File: src/rtl/timer_arbiter_if.sv
// Bundle of requester-side and timer-side signals around the timer arbiter.
interface timer_arbiter_if #(
  parameter int N_REQ = 4,
  parameter int LEN_W = 10
);
  logic [N_REQ-1:0]       req;
  logic [N_REQ*LEN_W-1:0] req_length;
  logic [N_REQ-1:0]       grant;
  logic [N_REQ-1:0]       done;
  logic                   busy;
  logic                   timer_start;
  logic [LEN_W-1:0]       timer_length;
  logic                   timer_expired;

  // Arbiter side
  modport slave (
    input  req, req_length, timer_expired,
    output grant, done, busy, timer_start, timer_length
  );

  // Requesters plus timer side
  modport master (
    output req, req_length, timer_expired,
    input  grant, done, busy, timer_start, timer_length
  );
endinterface

File: src/rtl/timer_arbiter.sv
// Round-robin sharing of a single programmable timer among N_REQ requesters.
// A granted requester's length is loaded into the timer; on expiry the owner
// gets a one-cycle done. Dropping req while waiting abandons the interval.
module timer_arbiter #(
  parameter int N_REQ = 4,
  parameter int LEN_W = 10
) (
  input  logic            clk,
  input  logic            reset_n,
  timer_arbiter_if.slave  bus
);

  localparam int PTR_W = (N_REQ > 1) ? $clog2(N_REQ) : 1;

  typedef enum logic [1:0] {
    IDLE  = 2'd0,
    START = 2'd1,
    WAIT  = 2'd2
  } state_t;

  state_t             state_q, state_d;
  logic [N_REQ-1:0]   grant_q, grant_d;
  logic [N_REQ-1:0]   done_q, done_d;
  logic               busy_q, busy_d;
  logic               start_q, start_d;
  logic [LEN_W-1:0]   length_q, length_d;
  logic [PTR_W-1:0]   rr_q, rr_d;
  logic [PTR_W-1:0]   owner_q, owner_d;

  logic               win_valid;
  logic [PTR_W-1:0]   win_idx;
  int unsigned        scan_idx;
  logic [LEN_W-1:0]   len_arr [N_REQ];

  // Split the flat length bus into one field per requester
  for (genvar g = 0; g < N_REQ; g++) begin : g_len
    assign len_arr[g] = bus.req_length[g*LEN_W +: LEN_W];
  end

  // Round-robin search: first set req at or above the pointer, wrapping
  always_comb begin
    win_valid = 1'b0;
    win_idx   = '0;
    scan_idx  = 0;
    for (int unsigned i = 0; i < N_REQ; i++) begin
      scan_idx = i + 32'(rr_q);
      if (scan_idx >= N_REQ) scan_idx = scan_idx - N_REQ;
      if (!win_valid && bus.req[PTR_W'(scan_idx)]) begin
        win_valid = 1'b1;
        win_idx   = PTR_W'(scan_idx);
      end
    end
  end

  // State and registered outputs
  always_ff @(posedge clk or negedge reset_n) begin
    if (!reset_n) begin
      state_q  <= IDLE;
      grant_q  <= '0;
      done_q   <= '0;
      busy_q   <= 1'b0;
      start_q  <= 1'b0;
      length_q <= '0;
      rr_q     <= '0;
      owner_q  <= '0;
    end else begin
      state_q  <= state_d;
      grant_q  <= grant_d;
      done_q   <= done_d;
      busy_q   <= busy_d;
      start_q  <= start_d;
      length_q <= length_d;
      rr_q     <= rr_d;
      owner_q  <= owner_d;
    end
  end

  // Next-state selection
  always_comb begin
    state_d = state_q;
    case (state_q)
      IDLE:    if (win_valid) state_d = START;
      START:   state_d = WAIT;
      WAIT:    if (bus.timer_expired || !bus.req[owner_q]) state_d = IDLE;
      default: state_d = IDLE;
    endcase
  end

  // Next values of the registered outputs; expiry has priority over abort
  always_comb begin
    grant_d  = grant_q;
    done_d   = '0;
    busy_d   = busy_q;
    start_d  = 1'b0;
    length_d = length_q;
    rr_d     = rr_q;
    owner_d  = owner_q;
    case (state_q)
      IDLE: begin
        grant_d = '0;
        busy_d  = 1'b0;
        if (win_valid) begin
          grant_d  = N_REQ'(1) << win_idx;
          length_d = len_arr[win_idx];
          start_d  = 1'b1;
          busy_d   = 1'b1;
          owner_d  = win_idx;
          rr_d     = (32'(win_idx) == N_REQ - 1) ? '0 : win_idx + 1'b1;
        end
      end
      START: begin
        // expiry seen here is stale from an earlier interval
      end
      WAIT: begin
        if (bus.timer_expired) begin
          done_d  = grant_q;
          grant_d = '0;
          busy_d  = 1'b0;
        end else if (!bus.req[owner_q]) begin
          grant_d = '0;
          busy_d  = 1'b0;
        end
      end
      default: begin
        grant_d = '0;
        busy_d  = 1'b0;
      end
    endcase
  end

  assign bus.grant        = grant_q;
  assign bus.done         = done_q;
  assign bus.busy         = busy_q;
  assign bus.timer_start  = start_q;
  assign bus.timer_length = length_q;

endmodule

File: src/flat_wrapper.sv
// flat-port wrapper written by rule: the top's interface ports become plain ports
module timer_arbiter_flat 
#(
  parameter int N_REQ = 4,
  parameter int LEN_W = 10
)
  (clk, reset_n, bus_req, bus_req_length, bus_timer_expired, bus_grant, bus_done, bus_busy, bus_timer_start, bus_timer_length);
  timer_arbiter_if #(.N_REQ(N_REQ), .LEN_W(LEN_W)) bus_i ();
  input  logic clk;
  input  logic reset_n;
  input wire logic [$bits(bus_i.req)-1:0] bus_req;
  input wire logic [$bits(bus_i.req_length)-1:0] bus_req_length;
  input wire logic [$bits(bus_i.timer_expired)-1:0] bus_timer_expired;
  output wire logic [$bits(bus_i.grant)-1:0] bus_grant;
  output wire logic [$bits(bus_i.done)-1:0] bus_done;
  output wire logic [$bits(bus_i.busy)-1:0] bus_busy;
  output wire logic [$bits(bus_i.timer_start)-1:0] bus_timer_start;
  output wire logic [$bits(bus_i.timer_length)-1:0] bus_timer_length;
  assign bus_i.req = bus_req;
  assign bus_i.req_length = bus_req_length;
  assign bus_i.timer_expired = bus_timer_expired;
  assign bus_grant = bus_i.grant;
  assign bus_done = bus_i.done;
  assign bus_busy = bus_i.busy;
  assign bus_timer_start = bus_i.timer_start;
  assign bus_timer_length = bus_i.timer_length;
  timer_arbiter #(.N_REQ(N_REQ), .LEN_W(LEN_W)) u_core (.clk(clk), .reset_n(reset_n), .bus(bus_i));
endmodule
File: config.mk
export PLATFORM = ihp-sg13g2
export DESIGN_NAME = timer_arbiter_flat
export DESIGN_NICKNAME = d
export VERILOG_FILES = /design/src/rtl/timer_arbiter_if.sv /design/src/rtl/timer_arbiter.sv /design/src/flat_wrapper.sv
export SDC_FILE = /design/constraint.sdc
export NUM_CORES = 1
export LEC_CHECK = 0
export BUFFER_PORTS_ARGS = -buffer_cell sg13g2_buf_4
export CORE_ASPECT_RATIO = 2
export CORE_MARGIN = 24
export CORE_UTILIZATION = 30
export CTS_CLUSTER_DIAMETER = 30
export CTS_CLUSTER_SIZE = 8
export DETAILED_ROUTE_END_ITERATION = 16
export HOLD_SLACK_MARGIN = 0.1
export SKIP_LAST_GASP = 1
export SLEW_MARGIN = 20
export SYNTH_ARGS = -nofsm -noshare
export SYNTH_HDL_FRONTEND = slang
export SYNTH_SLANG_ARGS = --single-unit
File: constraint.sdc
create_clock -name clk -period 1.4 [get_ports clk]
set_input_delay 0.07 -clock clk [delete_from_list [all_inputs] [get_ports clk]]
set_output_delay 0.07 -clock clk [all_outputs]
set_load 0.005 [all_outputs]
### Word-level counts from Yosys, hierarchy flattened

Cells that the tools add are included.

| cells by class | value |
|---|---|
| reductions and logical operators | 12 |
| add/subtract/negate cells | 8 |
| magnitude comparators | 10 |
| multiplexer cells | 40 |
| shifts and indexed selects | 1 |
| bitwise logic cells | 2 |
| equal/unequal tests | 6 |

Operator list:

| operator | count |
|---|---|
| $mux 2 | 11 |
| $bmux 10 s2 | 1 |
| $mux 10 | 2 |
| $mux 4 | 5 |
| $lt 2x3->1 const B | 5 |
| $mux 1 | 13 |
| $ge 3x3->1 const B | 4 |
| $pmux 4 s3 | 1 |
| $bmux 1 s2 | 5 |
| $sub 2x1->2 const B | 4 |
| $add 2x2->3 const A | 2 |
| $pmux 2 s3 | 1 |
| $reduce_and 2->1 | 3 |
| $eq 2x2->1 const B | 2 |
| $logic_not 1->1 | 4 |
| $ne 2x1->1 const B | 2 |
| $shl 1x2->4 const A | 1 |
| $add 1x2->3 const A | 1 |
| $ge 2x3->1 const B | 1 |
| $logic_and 1x1->1 | 3 |
| $ne 3x3->1 const B | 1 |
| $not 2->3 | 1 |
| $pmux 1 s3 | 1 |
| $add 2x1->2 const B | 1 |
| 4 further kinds | 4 |

| storage, ports and cells | value |
|---|---|
| word-level logic and storage cells | 87 |
| output and inout bits | 20 |
| input port bits | 47 |
| bits in registers | 26 |

### Logic depth before layout (Yosys ltp)

Gate-level depths: netlist (run 1).

| logic depth | value |
|---|---|
| word-level depth | 18 |
| mapped depth | 7 |
| gate-level depth less buffers | 5 |

### Worst setup path after synthesis (run 1)

No wires, ideal clock.

| timing path | value |
|---|---|
| kind | register to register |
| from | reg u_core.rr_q[1] |
| to | reg u_core.length_q[5] (netlist: u_core.bus.timer_length[5]) |
| setup slack | 0.342 ns |
| stages on the path, launching flop included | 8 |
| data arrival time | 0.920 ns |
| path buffers | 2 |
| library setup time | 0.138 ns |
| period minus slack after synthesis | 1.058 ns |
| data required time | 1.262 ns |
| cells stage by stage | dfrbpq_1 > mux2_1 > o21ai_1 > or2_1 > buf_4 > buf_8 > a221oi_1 > a221oi_1 |

| between the ends | value |
|---|---|
| cells in the longest elaborated chain, start to end | 18 |
| elaborated cells between the ends (all ways) | 42 |
| those cells by class | add/sub: 7; order compare: 4; mux: 23; bitwise: 1; reduce/logical: 7 |

RTL lines:

| item | line | text |
|---|---|---|
| from (decl) | timer_arbiter.sv:27 | `logic [PTR_W-1:0] rr_q, rr_d;` |
| from (signal assigned) | timer_arbiter.sv:73 | `rr_q <= rr_d;` |
| parallel branches: the longest is 18 deep, another holds $add 1x2->3 | -- |  |
| to (signal assigned) | timer_arbiter.sv:72 | `length_q <= length_d;` |
| to (decl) | timer_arbiter.sv:26 | `logic [LEN_W-1:0] length_q, length_d;` |

Parallel ways; which one is timed is not known. The select of a mux whose other input is x is not followed.
A chain may end at the register's enable or synchronous reset.

### Worst setup path after layout (run 1)

| timing path | value |
|---|---|
| from | reg u_core.rr_q[1] |
| to | reg u_core.length_q[8] (netlist: u_core.bus.timer_length[8]) |

Same word-level chain as after synthesis.

==> reports/qor.txt, run 1 <==
STA
----------------------------------------------------------------------------------------
Sum Neg Setup Slack                                                                 0 ns
Worst relative slew slack                                                          0.876
Highest Clock Rate                                                               797 MHz
Final hold slack                                                                0.108 ns
Number of max-fanout violations in the final report                                    0
Setup repair after global routing missed its margin                                   no
Crit path time final                                                             1.25 ns
Slew @ Worst Pin                                                                0.310 ns
Maximum clock skew at final layout                                            0.00579 ns
Setup-failing EPs final                                                                0
Portion of the clock cycle consumed by the worst path in the final layout          0.896
Final-report hold violation count                                                      0
Number of pins with negative max-slew slack in the final report                        0
Least setup slack across all paths after layout                                 0.146 ns

WORST SETUP PATH
----------------------------------------------------------------------------------------
Cell type with the highest occurrence count on the critical path                a221oi_1
Largest stage delay on the critical path                                         0.25 ns
Highest fanout seen on the critical path                                               8
Worst Path Class, Setup                                                          reg2reg
CP required                                                                      1.46 ns
Setup crit end kind                                                             register
CP Data Arrival Time                                                             1.31 ns
Cell-by-cell trace of the critical path                                     mux2_1 -> o21ai_1 -> or2_1 -> buf_2 -> a221oi_1 -> a221oi_1
Cell with the largest stage delay on the worst path                             dfrbpq_1
Category of the worst setup path launch point                                   register

CLOCKING
----------------------------------------------------------------------------------------
Number of buffers between clock root and the deepest sink                              2
Worst-path clk slew                                                              0.05 ns
Number of CTS-inserted buffers                                                         5
Worst-Skew Late Latency                                                          0.19 ns
CTS-repair resized insts                                                               0
Root buf cell                                                                      buf_4
Clock Sinks                                                                           26
CTS tree                                                                            done
Deepest level of the CTS H-tree                                                        2

OUTCOME
----------------------------------------------------------------------------------------
Outcome                                                                     finished, final reports clean

FINISH
----------------------------------------------------------------------------------------
Ratio of cells with drive above 1 in the final layout                              0.291
Filler Cells Inserted                                                                493
Number of diodes                                                                       0
Multi-input combinational cell area                                           1030 sq um
Area grow syn2layout                                                               52.8%
Post-layout utilization of the core                                                0.483
Sequential cell area                                                          1270 sq um
Area of all placed cells without fillers                                      3900 sq um
Net count, final                                                                     298
Finished Layout Cells                                                                251

HOLD PATH
----------------------------------------------------------------------------------------
Worst Hold Class                                                                  in2reg

DETAILED ROUTING
----------------------------------------------------------------------------------------
Initial DRT Pass Iterations                                                            4
Number of nets still failing antenna checks after routing                              0
Total via count in the routed design                                                1419
Total wire length after detailed routing                                    7100 microns
Total DRC errors in the routed layout                                                  0
Initial detailed-routing violation count                                              81
Via density per instance                                                            5.65
WL/cell                                                                     28.3 microns

SYNTH
----------------------------------------------------------------------------------------
Unique cell type count in the Yosys netlist                                           23
Cell area after synthesis                                                     2550 sq um
Synthesized area divided by synthesized cell count                            17.0 sq um
Gate count after technology mapping                                                  150
Number of flip-flops and latches in the synthesized netlist                           26
Synth Warn #                                                                           1
Proportion of synthesized chip area in sequential cells                            0.499
Syn nets                                                                             197

FLOORPLANNING
----------------------------------------------------------------------------------------
Total I/O pin count                                                                   67
Tap cell instance count                                                                0
Die X                                                                        113 microns
Row count                                                                             33
Die Span Y                                                                   178 microns
Die Outline Area                                                             20200 sq um
Core outline area                                                             8080 sq um
Starting utilization of the core area                                              0.316

GLOBAL ROUTING
----------------------------------------------------------------------------------------
Total gr overflow                                                                      0
Maximum number of pins on one net before global-route repair                           9
Initial antenna violation count                                                        0
First-pass GRT wire length                                                  10600 microns
All-Layer GR Usage                                                                0.0511
Number of global-route vias before repair                                           1525

RUN
----------------------------------------------------------------------------------------
Maximum Capacitance Violations                                                         0

PWR
----------------------------------------------------------------------------------------
Power density over the cells                                                 770 nW/um^2
Worst voltage drop across the vdd grid                                         0.00668 V
Power consumption                                                                3.00 mW
Leakage Power                                                                     289 nW

PLACE
----------------------------------------------------------------------------------------
Global placer's final weighted congestion                                          0.522
Post-placement cell count                                                            224
Pre-CTS worst setup slack                                                       0.167 ns
Total half-perimeter wirelength after legalization and detailed placement   5840 microns
Total cell area at the placement stage                                        3490 sq um
Port buffer count                                                                     66

==> state kept, by name (all words and copies together), names as in the netlist <==
name	flops
u_core.bus.timer_length	10
u_core.bus.done	4
u_core.bus.grant	4
u_core.owner_q	2
u_core.rr_q	2
u_core.state_q	2
u_core.bus.busy	1
u_core.bus.timer_start	1
==> cell families (layout without fill, tap and decap cells) <==
group	after synthesis	after routing	synth area share
simple gates	49	49	0.164
compound gates	45	45	0.212
buf+inv	27	128	0.0967
flops	26	26	0.499
mux	2	2	0.0220
xor+xnor	1	1	0.00569
==> cell usage in the layout, fill, tap and decap left out, types with 2 or more instances in the layout <==
cell           synthesis  routed
dlygate4sd3_1          0      20
nand2b_1               3       3
dfrbpq_1              26      26
buf_1                  3      16
nor4_1                 2       2
buf_4                  2      71
nor2_1                 5       5
o21ai_1                6       6
and2_1                 7       7
a21o_1                 5       5
nand3b_1               2       2
nand2_1               15      15
inv_1                 17      19
nor2b_1               13      13
a21oi_1               12      12
a221oi_1              21      21
buf_2                  1       2
==> critical path: cells and delay by family (launching register included) <==
family	cells	cell delay [ns]
AND/OR/NAND/NOR	1	0.19
multiplexers	1	0.20
buffers and inverters	1	0.16
AO/OA/AOI/OAI	3	0.31
flip-flops	1	0.25
==> cell usage after synthesis <==
library cell	n	area share
nand2b_1	3	0.011
nand2_1	15	0.043
a221oi_1	21	0.12
inv_1	17	0.036
nor4_1	2	0.0085
and2_1	7	0.025
o21ai_1	6	0.021
buf_1	3	0.0085
xnor2_1	1	0.0057
nand3_1	1	0.0036
buf_2	1	0.0036
a22oi_1	1	0.0042
mux4_1	1	0.015
buf_8	4	0.037
a21o_1	5	0.025
nand3b_1	2	0.010
nor2b_1	13	0.046
or2_1	1	0.0036
a21oi_1	12	0.043
mux2_1	1	0.0071
buf_4	2	0.011
dfrbpq_1	26	0.50
nor2_1	5	0.014
==> metal layers <==
metal,wire (microns),up-vias,global-route usage
Metal1,-,754,-
Metal2,4460,644,0.153
Metal3,2520,21,0.0620
Metal4,112,0,0
Metal5,0,-,0
==> final cells by class <==
class / instances / share of cell area
flip-flops and latches: 26 / 0.327
inverters: 17 / 0.0237
clock inverters: 2 / 0.00279
multi-input cells: 97 / 0.265
clock buffers: 5 / 0.0186
repair buffers: 104 / 0.364
==> report_power, final <==
part	total [mW]	switching, mW	internal [mW]
clock network	0.291	0.155	0.136
logic	1.14	0.534	0.608
registers	1.57	0.136	1.43
==> repair_timing <==
item / 4_1_cts / 5_1_grt
endpoints found under the hold margin: 15 / 0
setup buffers: 0 / 0
hold buffers: 20 / 0
==> path summary, 6_finish.rpt <==
| path | start | endpoint | slack (ns) | depth (start not counted) |
|---|---|---|---|---|
| max | u_core.rr_q[1] | u_core.bus.timer_length[8] | 0.15 | 6 |
| min | bus_req_length[22] | u_core.bus.timer_length[2] | 0.11 | 3 |
| max reg2reg | u_core.rr_q[1] | u_core.bus.timer_length[8] | 0.15 | 6 |
| min reg2reg | u_core.bus.grant[3] | u_core.bus.done[3] | 0.29 | 1 |
| max in group asynchronous | reset_n | u_core.bus.timer_length[7] | 0.63 | 3 |
| min in group asynchronous | reset_n | u_core.bus.grant[3] | 0.46 | 2 |
Note: power is estimated with default switching activity, not from simulation.
==> inputs of run 2 (changes only) <==
--- a/config.mk
+++ b/config.mk
@@ -5,6 +5,7 @@
 export SDC_FILE = /design/constraint.sdc
 export NUM_CORES = 1
 export LEC_CHECK = 0
+export ABC_AREA = 1
 export BUFFER_PORTS_ARGS = -buffer_cell sg13g2_buf_4
 export CORE_ASPECT_RATIO = 2
 export CORE_MARGIN = 24
==> reports/qor.txt, run 2 <==
OUTCOME
----------------------------------------------------------------------------------------
Outcome                                                                     finished with violations
Failing checks                                                              setup timing

DETAILED ROUTING
----------------------------------------------------------------------------------------
Total via count in the routed design                                                1707
Initial detailed-routing violation count                                             105
Number of nets still failing antenna checks after routing                              0
Total DRC errors in the routed layout                                                  0
Total wire length after detailed routing                                    7980 microns
Via density per instance                                                            5.27
Initial DRT Pass Iterations                                                            4
WL/cell                                                                     24.6 microns

CLOCKING
----------------------------------------------------------------------------------------
Deepest level of the CTS H-tree                                                        2
Number of buffers between clock root and the deepest sink                              2
Number of CTS-inserted buffers                                                         5
Worst-Skew Late Latency                                                          0.20 ns
Clock Sinks                                                                           26
Root buf cell                                                                      buf_4
CTS tree                                                                            done
Worst-path clk slew                                                              0.05 ns

FINISH
----------------------------------------------------------------------------------------
Finished Layout Cells                                                                324
Ratio of cells with drive above 1 in the final layout                              0.318
Filler Cells Inserted                                                                633
Highest-count cells in the layout ignoring fill and taps                    buf_4 (75), nand2_1 (54), nand3_1 (32)
Net count, final                                                                     371
Number of flip-flops under the largest register name                                  10
Area grow syn2layout                                                               48.8%
Number of diodes                                                                       0
Leading cell type in the layout, fill and taps excluded                            buf_4
Area of all placed cells without fillers                                      4290 sq um

SYNTH
----------------------------------------------------------------------------------------
Synthesized area divided by synthesized cell count                            13.0 sq um
Syn nets                                                                             269
Number of flip-flops and latches in the synthesized netlist                           26
Synth top cells by count                                                    nand2_1 (56), nand3_1 (32), dfrbpq_1 (26)
Synth Warn #                                                                           1
Top-count cell post-synth                                                        nand2_1
Prevailing post-synth register cell                                             dfrbpq_1
Top cells by area, synth                                                    dfrbpq_1 (44%), nand2_1 (14%), nand3_1 (10%), nor2b_1 (6.3%), nor2_1 (5.8%)
Unique cell type count in the Yosys netlist                                           21
Cell area after synthesis                                                     2890 sq um
Share of the synthesized area in the top cell type                                 0.441
Leading area contributor after synthesis                                        dfrbpq_1
Gate count after technology mapping                                                  222
Proportion of synthesized chip area in sequential cells                            0.441

WORST SETUP PATH
----------------------------------------------------------------------------------------
Category of the worst setup path launch point                                   register
Highest fanout seen on the critical path                                               7
CP Data Arrival Time                                                             1.51 ns
Cell-by-cell trace of the critical path                                     buf_2 -> xor2_1 -> nor2_1 -> nor2_2 -> nand3_1 -> nor2b_2 -> nor2_2 -> buf_8 -> nand2_1 -> nand2_1 -> nor3_2 -> nor2b_1
CP required                                                                      1.48 ns
Largest stage delay on the critical path                                         0.23 ns
Setup crit end kind                                                             register
Worst Path Class, Setup                                                          reg2reg
Cell with the largest stage delay on the worst path                             dfrbpq_2

GLOBAL ROUTING
----------------------------------------------------------------------------------------
Initial antenna violation count                                                        0
First-pass GRT wire length                                                  12100 microns
All-Layer GR Usage                                                                0.0517
Total gr overflow                                                                      0
Maximum number of pins on one net before global-route repair                           9
Number of global-route vias before repair                                           1795

STA
----------------------------------------------------------------------------------------
Final-report hold violation count                                                      0
Highest Clock Rate                                                               698 MHz
Crit path time final                                                             1.43 ns
Number of pins with negative max-slew slack in the final report                        0
Final hold slack                                                                0.152 ns
Slew @ Worst Pin                                                                0.273 ns
Least setup slack across all paths after layout                               -0.0331 ns
Worst relative slew slack                                                          0.891
Number of max-fanout violations in the final report                                    0
Setup repair after global routing missed its margin                                  yes
Maximum clock skew at final layout                                            0.00451 ns
Portion of the clock cycle consumed by the worst path in the final layout           1.02
Setup-failing EPs final                                                                5

PLACE
----------------------------------------------------------------------------------------
Pre-CTS worst setup slack                                                     -0.0762 ns
Post-placement cell count                                                            309
Total half-perimeter wirelength after legalization and detailed placement   6810 microns
Global placer's final weighted congestion                                          0.524
Total cell area at the placement stage                                        4040 sq um
Port buffer count                                                                     66

RUN
----------------------------------------------------------------------------------------
Maximum Capacitance Violations                                                         0

FLOORPLANNING
----------------------------------------------------------------------------------------
Row count                                                                             36
Die X                                                                        117 microns
Total I/O pin count                                                                   67
Core outline area                                                             9410 sq um
Tap cell instance count                                                                0
Die Span Y                                                                   187 microns
Die Outline Area                                                             21900 sq um
Starting utilization of the core area                                              0.307

HOLD PATH
----------------------------------------------------------------------------------------
Worst Hold Class                                                                  in2reg

==> run 2: cell type report <==
class | count | area, sq um | area share
multi-input cells | 171 | 1470 | 0.342
repair buffers | 102 | 1360 | 0.317
clock inverters | 2 | 10.9 | 0.00253
clock buffers | 5 | 72.6 | 0.0169
inverters | 18 | 107 | 0.0249
flip-flops and latches | 26 | 1280 | 0.297
==> run 2: through the flow <==
| step | setup TNS [ns] | utilization |
|---|---|---|
| after floorplan | 0 | - |
| after global routing | -1.49 | 0.457 |
| after global placement | 0 | 0.430 |
| final | -0.0704 | 0.457 |
| after CTS | 0 | 0.448 |
| after detailed placement | -0.437 | 0.430 |
==> run 2: worst paths after layout <==
check / from / end / slack (ns) / depth (start not counted)
worst max-delay path: u_core.rr_q[0] / u_core.bus.timer_length[0] / -0.03 / 12
worst min-delay path: bus_req_length[35] / u_core.bus.timer_length[5] / 0.15 / 5
worst max register to register: u_core.rr_q[0] / u_core.bus.timer_length[0] / -0.03 / 12
worst min register to register: u_core.bus.grant[3] / u_core.bus.done[3] / 0.29 / 1
max in group asynchronous: reset_n / u_core.owner_q[0] / 0.64 / 3
min in group asynchronous: reset_n / u_core.bus.grant[2] / 0.46 / 2
==> run 2: kinds of logic (layout without fill, tap and decap cells) <==
family | count (synthesis) | after routing | synth area share
compound gates | 18 | 18 | 0.0578
flops | 26 | 26 | 0.441
buf+inv | 25 | 127 | 0.0616
simple gates | 151 | 151 | 0.429
xor+xnor | 2 | 2 | 0.0101
==> run 2: critical path: cells and delay by family, from the launching register on <==
family        cells  cell delay (ns)
xor+xnor          1             0.14
simple gates      9             0.73
flops             1             0.23
buf+inv           2             0.23
==> run 2: per-layer routing <==
metal / routed length (microns) / vias to the layer above / track usage
Metal3: 2950 / 28 / 0.0663
Metal4: 76 / 0 / 0
Metal1: - / 936 / -
Metal2: 4950 / 743 / 0.152
Metal5: 0 / - / 0
==> run 2: what timing repair did <==
item / CTS / global route
gates resized for setup: 4 / 9
hold endpoints to repair: 8 / 0
hold buffers: 2 / 0
pin swaps: 3 / 6
setup endpoints to repair: 12 / 16
setup buffers: 2 / 4
Power of run 2 is not shown: default switching activity piles up to over one toggle a cycle in this logic, so the estimate is an artifact.
